File: src/rtl/adpcm_enc_packer.sv
// adpcm_enc_packer: encode-mode sequencer for the adpcm core, packs 4-bit codes two per byte into a show-ahead FIFO
//   clk, rstn       clock, asynchronous active-low reset
//   enable          block enable (also the core enable)
//   pcm_valid/ready/data   16-bit signed PCM sample stream in
//   flush           pulse: emit a pending half byte as {4'h0, nibble}
//   core_req/ack/pcm/adpcm toggle-req / rising-ack interface to the core
//   byte_valid/ready/data  packed byte stream out (show-ahead)
//   fifo_level      bytes stored, half_pending low nibble held
//   timeout_err     sticky ack-timeout flag
module adpcm_enc_packer #(
   parameter int SETUP_CYC   = 5,
   parameter int ACK_TIMEOUT = 64,
   parameter int DEPTH       = 4
) (
   input  logic                      clk,
   input  logic                      rstn,
   input  logic                      enable,
   input  logic                      pcm_valid,
   output logic                      pcm_ready,
   input  logic signed [15:0]        pcm_data,
   input  logic                      flush,
   output logic                      core_req,
   input  logic                      core_ack,
   output logic signed [15:0]        core_pcm,
   input  logic [3:0]                core_adpcm,
   output logic                      byte_valid,
   input  logic                      byte_ready,
   output logic [7:0]                byte_data,
   output logic [$clog2(DEPTH):0]    fifo_level,
   output logic                      half_pending,
   output logic                      timeout_err
);
   localparam int AW = $clog2(DEPTH);
   localparam int CW = $clog2(SETUP_CYC + ACK_TIMEOUT + 1);
   typedef enum logic [1:0] {IDLE, SETUP, WAIT_ACK, PACK} state_t;
   state_t state;
   logic [CW-1:0] cnt;
   logic ack_q, ack_rise, full, flush_ok, push, pop;
   logic [3:0] code_q, nib;
   logic [7:0] push_data;
   logic [7:0] mem [DEPTH];
   logic [AW-1:0] wr_ptr, rd_ptr;
   // accept is gated on FIFO space, so a PACK push can never overflow
   always_comb begin
      ack_rise   = core_ack & ~ack_q;
      full       = fifo_level == (AW+1)'(DEPTH);
      flush_ok   = flush & half_pending & ~full & (state == IDLE);
      pcm_ready  = rstn & enable & ~full & ~flush_ok & (state == IDLE);
      push       = flush_ok | ((state == PACK) & half_pending);
      push_data  = flush_ok ? {4'h0, nib} : {code_q, nib};
      byte_valid = fifo_level != '0;
      pop        = byte_valid & byte_ready;
      byte_data  = byte_valid ? mem[rd_ptr] : 8'h0;
   end
   always_ff @(posedge clk)
      if (push) mem[wr_ptr] <= push_data;
   always_ff @(posedge clk or negedge rstn) begin
      if (!rstn) begin
         state        <= IDLE;
         cnt          <= '0;
         core_req     <= 1'b0;
         core_pcm     <= '0;
         ack_q        <= 1'b0;
         code_q       <= '0;
         nib          <= '0;
         half_pending <= 1'b0;
         timeout_err  <= 1'b0;
         wr_ptr       <= '0;
         rd_ptr       <= '0;
         fifo_level   <= '0;
      end else begin
         ack_q      <= core_ack;
         wr_ptr     <= push ? wr_ptr + AW'(1) : wr_ptr;
         rd_ptr     <= pop ? rd_ptr + AW'(1) : rd_ptr;
         fifo_level <= fifo_level + (AW+1)'(push) - (AW+1)'(pop);
         if (flush_ok) half_pending <= 1'b0;
         case (state)
            IDLE:
               if (pcm_valid & pcm_ready) begin
                  core_pcm <= pcm_data;
                  cnt      <= '0;
                  state    <= SETUP;
               end
            SETUP:
               if (cnt == CW'(SETUP_CYC - 1)) begin
                  core_req <= ~core_req;
                  cnt      <= '0;
                  state    <= WAIT_ACK;
               end else cnt <= cnt + CW'(1);
            WAIT_ACK:
               if (ack_rise) begin
                  code_q <= core_adpcm;
                  state  <= PACK;
               end else if (cnt == CW'(ACK_TIMEOUT - 1)) begin
                  timeout_err <= 1'b1;
                  state       <= IDLE;
               end else cnt <= cnt + CW'(1);
            PACK: begin
               if (!half_pending) nib <= code_q;
               half_pending <= ~half_pending;
               state        <= IDLE;
            end
            default: state <= IDLE;
         endcase
      end
   end
endmodule

File: config.mk
export PLATFORM = ihp-sg13g2
export DESIGN_NAME = adpcm_enc_packer
export DESIGN_NICKNAME = d
export VERILOG_FILES = /design/src/rtl/adpcm_enc_packer.sv
export SDC_FILE = /design/constraint.sdc
export NUM_CORES = 1
export LEC_CHECK = 0
export BUFFER_PORTS_ARGS = -buffer_cell sg13g2_buf_2
export CORE_MARGIN = 17
export CORE_UTILIZATION = 50
export DETAILED_ROUTE_END_ITERATION = 16
export PLACE_DENSITY = 0.83
export SYNTH_ARGS = -nofsm -noshare
export SYNTH_HDL_FRONTEND = slang
export SYNTH_SLANG_ARGS = --single-unit
File: constraint.sdc
create_clock -name clk -period 1.4 [get_ports clk]
set_input_delay 0.14 -clock clk [delete_from_list [all_inputs] [get_ports clk]]
set_output_delay 0.14 -clock clk [all_outputs]
set_load 0.02 [all_outputs]
==> results.sh <==
export IMPL_die_w_microns=147
export IMPL_total_metal3_wirelength_after_detailed_routing_microns=4570
export IMPL_first_pass_iters=4
export IMPL_cts_root_buf="sg13g2_buf_4"
export IMPL_timing_critical_path_to_type="output pin"
export IMPL_die_span_in_y_microns=147
export IMPL_die_area_sq_um=21700
export IMPL_p_switching_mw=1.85
export IMPL_drt_antenna_violating_nets=0
export IMPL_post_route_min_period_ps=1320
export IMPL_synth_compound_gate_area_share_pct=5.28
export IMPL_yosysTopAreaCellShare_pct=57.9
export IMPL_area_inside_the_core_boundary_sq_um=12400
export IMPL_routed_wl_microns=11600
export IMPL_main_combinational_cell_family_by_area_after_synthesis="multiplexers"
export IMPL_cp_start_kind="register"
export IMPL_grt_antenna_before_repair=0
export IMPL_clock_sinks=76
export IMPL_clock_skew_final_ps=11.2
export IMPL_post_route_cells_drive_above_1_share_pct=20.4
export IMPL_cts_path_max_buffers=2
export IMPL_setup_total_negative_slack_ps=0
export IMPL_hold_slack_ps=184
export IMPL_cts_reportedPaths_clkPinSlew_ps=30
export IMPL_simple_logic_cell_fraction_of_the_synthesized_area_pct=9.96
export IMPL_synthXorXnorAreaFrac_pct=1.58
export IMPL_cts_made_buffers=17
export IMPL_max_vdd_ir_drop_v=0.0189
export IMPL_tapCellCount=0
export IMPL_layout_area_seq_sq_um=3730
export IMPL_iteration_0_drc_count_of_the_detailed_router=174
export IMPL_finalPower_mw=7.89
export IMPL_fmax_mhz=758
export IMPL_avgSynthCellArea_sq_um=23.0
export IMPL_cts_tree="built"
export IMPL_yosys_warnings=1
export IMPL_grt_usage_pct=7.58
export IMPL_place_inst=387
export IMPL_outcome="complete, but fails checks"
export IMPL_syn_to_final_growth_pct=25.4
export IMPL_synth_area_sq_um=6430
export IMPL_worstHoldPathCells=4
export IMPL_num_rows=29
export IMPL_report_final_hold_viol_count=0
export IMPL_regToRegEndpoint="mem[0][4]"
export IMPL_power_density_nw_per_um2=979
export IMPL_route_detailed_vias_per_inst=5.85
export IMPL_setup_violations=0
export IMPL_first_pass_grt_wire_length_microns=17900
export IMPL_data_arrival_critical_path_ps=1180
export IMPL_combPwrFrac_pct=25.8
export IMPL_timing_setup_critical_path_class="register to output pin"
export IMPL_number_of_global_route_vias_before_repair=2661
export IMPL_synthMuxAreaShare_pct=21.4
export IMPL_finalCoreUtilization_pct=65.2
export IMPL_power_switching_fraction_pct=23.4
export IMPL_detailroute_via_count=2527
export IMPL_grt_max_degree=17
export IMPL_gpl_final_weighted_congestion=0.508
export IMPL_critical_path_peak_fanout=7
export IMPL_globalRouteOverflowTotal=0
export IMPL_routed_top_layer="Metal4"
export IMPL_max_slew_margin_pct=81.6
export IMPL_port_buffer_count=58
export IMPL_syn_inst=279
export IMPL_total_leakage_power_nw=326
export IMPL_finalCritPeriodShare_pct=94.2
export IMPL_min_delay_start="enable"
export IMPL_fin_cells=432
export IMPL_yosys_register_bits=76
export IMPL_detailed_place_hpwl_microns=8700
export IMPL_route_detailed_wl_per_inst_microns=26.8
export IMPL_timing_max_transition_violations_final=0
export IMPL_timing_rr_start="state[1]"
export IMPL_rsz0062_at_grt="no"
export IMPL_num_fill_cells=582
export IMPL_worstPathRequired_ps=1260
export IMPL_route_detailed_drc=0
export IMPL_endpoint_worst_hold="state[0]"
export IMPL_clock_latency_on_the_worst_skew_pair_ps=340
export IMPL_maxCapViolations=0
export IMPL_insertedDiodeCount=0
export IMPL_ioPinCount=59
export IMPL_largest_area_contributor_in_the_synthesized_netlist="sg13g2_dfrbpq_1"
export IMPL_violations="max-fanout violations"
export IMPL_yosysUniqueCellTypes=30
export IMPL_worst_slew_pin_transition_ps=462
export IMPL_power_report_internal_total_mw=6.05
export IMPL_finish_net_count=457
export IMPL_worst_r2r_cell_count=7
export IMPL_drv_fanout=1
export IMPL_ff2ff_setup_slack_ps=100
export IMPL_synth_seq_area_share_pct=57.9
export IMPL_timing_hold_worst_class="input port to register"
export IMPL_multiInputGateArea_sq_um=2460
export IMPL_routedLengthmetal2_microns=6760
export IMPL_seqPwrFrac_pct=56.2
export IMPL_route_metal4_wl_microns=232
export IMPL_largest_cells_by_area_after_synthesis="sg13g2_dfrbpq_1, sg13g2_mux2_1, sg13g2_mux4_1"
export IMPL_clkPwrFrac_pct=18.0
export IMPL_h_tree_depth=4
export IMPL_initial_core_util_pct=52.0
## cells by family after synthesis
group / Yosys count
AO/OA/AOI/OAI: 32
XOR/XNOR: 7
buffers and inverters: 27
flip-flops: 76
multiplexers: 67
other: 1
AND/OR/NAND/NOR: 69
## per-stage QoR
step,cell area [sq um],worst slack (ps)
2_1_floorplan,6650,147
3_3_place_gp,7260,113
3_5_place_dp,7260,25.4
4_1_cts,7970,20.8
5_1_grt,8060,4.06
6_report,8060,81.3
## placed cells by master, fill, tap and decap left out, types with 11 or more instances in the layout
master,n
sg13g2_buf_1,26
sg13g2_buf_2,64
sg13g2_buf_8,17
sg13g2_dfrbpq_1,74
sg13g2_tiehi,32
sg13g2_a21oi_1,11
sg13g2_o21ai_1,11
sg13g2_dlygate4sd3_1,22
sg13g2_mux2_1,59
sg13g2_inv_1,19
sg13g2_nand2_1,11
## final cells by class
| class | count | share of cell area, % |
|---|---|---|
| flip-flops and latches | 76 | 46.2 |
| multi-input cells | 175 | 30.5 |
| repair buffers | 113 | 14.3 |
| clock buffers | 17 | 4.86 |
| tie cells | 32 | 2.88 |
| inverters | 15 | 1.01 |
| clock inverters | 4 | 0.270 |
## worst max path at each step
| stage | endpoint | slack [ps] | from |
|---|---|---|---|
| CTS | cnt[4] | 20 | cnt[3] |
| global route | pcm_ready | 4 | state[1] |
| detailed placement | cnt[4] | 30 | cnt[3] |
| finish | pcm_ready | 80 | state[1] |
| global placement | cnt[5] | 110 | cnt[3] |
| floorplan | core_pcm[0] | 150 | half_pending |
## critical path: stages, from the launching register on
cell             delay (ps)
sg13g2_dfrbpq_1         190
sg13g2_or2_1            120
sg13g2_a21oi_2           70
sg13g2_buf_1            160
sg13g2_and4_1           200
sg13g2_buf_2            110
## power groups by stage
stage               clock (mW)  sequential, mW  combinational, mW
CTS                       1.44            4.45               2.01
floorplan                    0            4.47               1.28
finish                    1.42            4.44               2.04
detailed placement           0            4.47               1.98
global placement             0            4.43               1.91
global route              1.53            4.52               2.20
## synth_stat cells (all sizes together)
| cell type | n |
|---|---|
| nor4 | 1 |
| tiehi | 1 |
| nor2b | 10 |
| nor2 | 9 |
| nor3 | 6 |
| a21oi | 13 |
| buf | 12 |
| nand3b | 2 |
| o21ai | 11 |
| and4 | 2 |
| nand3 | 7 |
| nand2b | 4 |
| and2 | 8 |
| a221oi | 5 |
| mux2 | 59 |
| dfrbpq | 76 |
| inv | 15 |
| xor2 | 1 |
| a21o | 3 |
| or2 | 4 |
| nand4 | 1 |
| xnor2 | 6 |
| or3 | 4 |
| mux4 | 8 |
| nand2 | 11 |
## sequential cells by signal (all words and copies together) (netlist names), 2 cells and up
name	flops
nib	4
wr_ptr	2
rd_ptr	2
mem	32
code_q	4
state	2
fifo_level	3
core_pcm	16
cnt	7
## repair_timing
action / 4_1_cts / 5_1_grt
setup buffers: 0 / 2
hold endpoints to repair: 18 / 4
gates resized for setup: 1 / 4
endpoints found under the setup margin: 5 / 15
hold buffers: 18 / 4
pin swaps: 0 / 1
## routing by layer
metal	GRT usage, %	up-vias
Metal1	-	1338
Metal2	20.4	1144
Metal3	11.1	45
Metal4	0	0
Metal5	0	-
No activity file was read; power rests on OpenSTA's default activity.
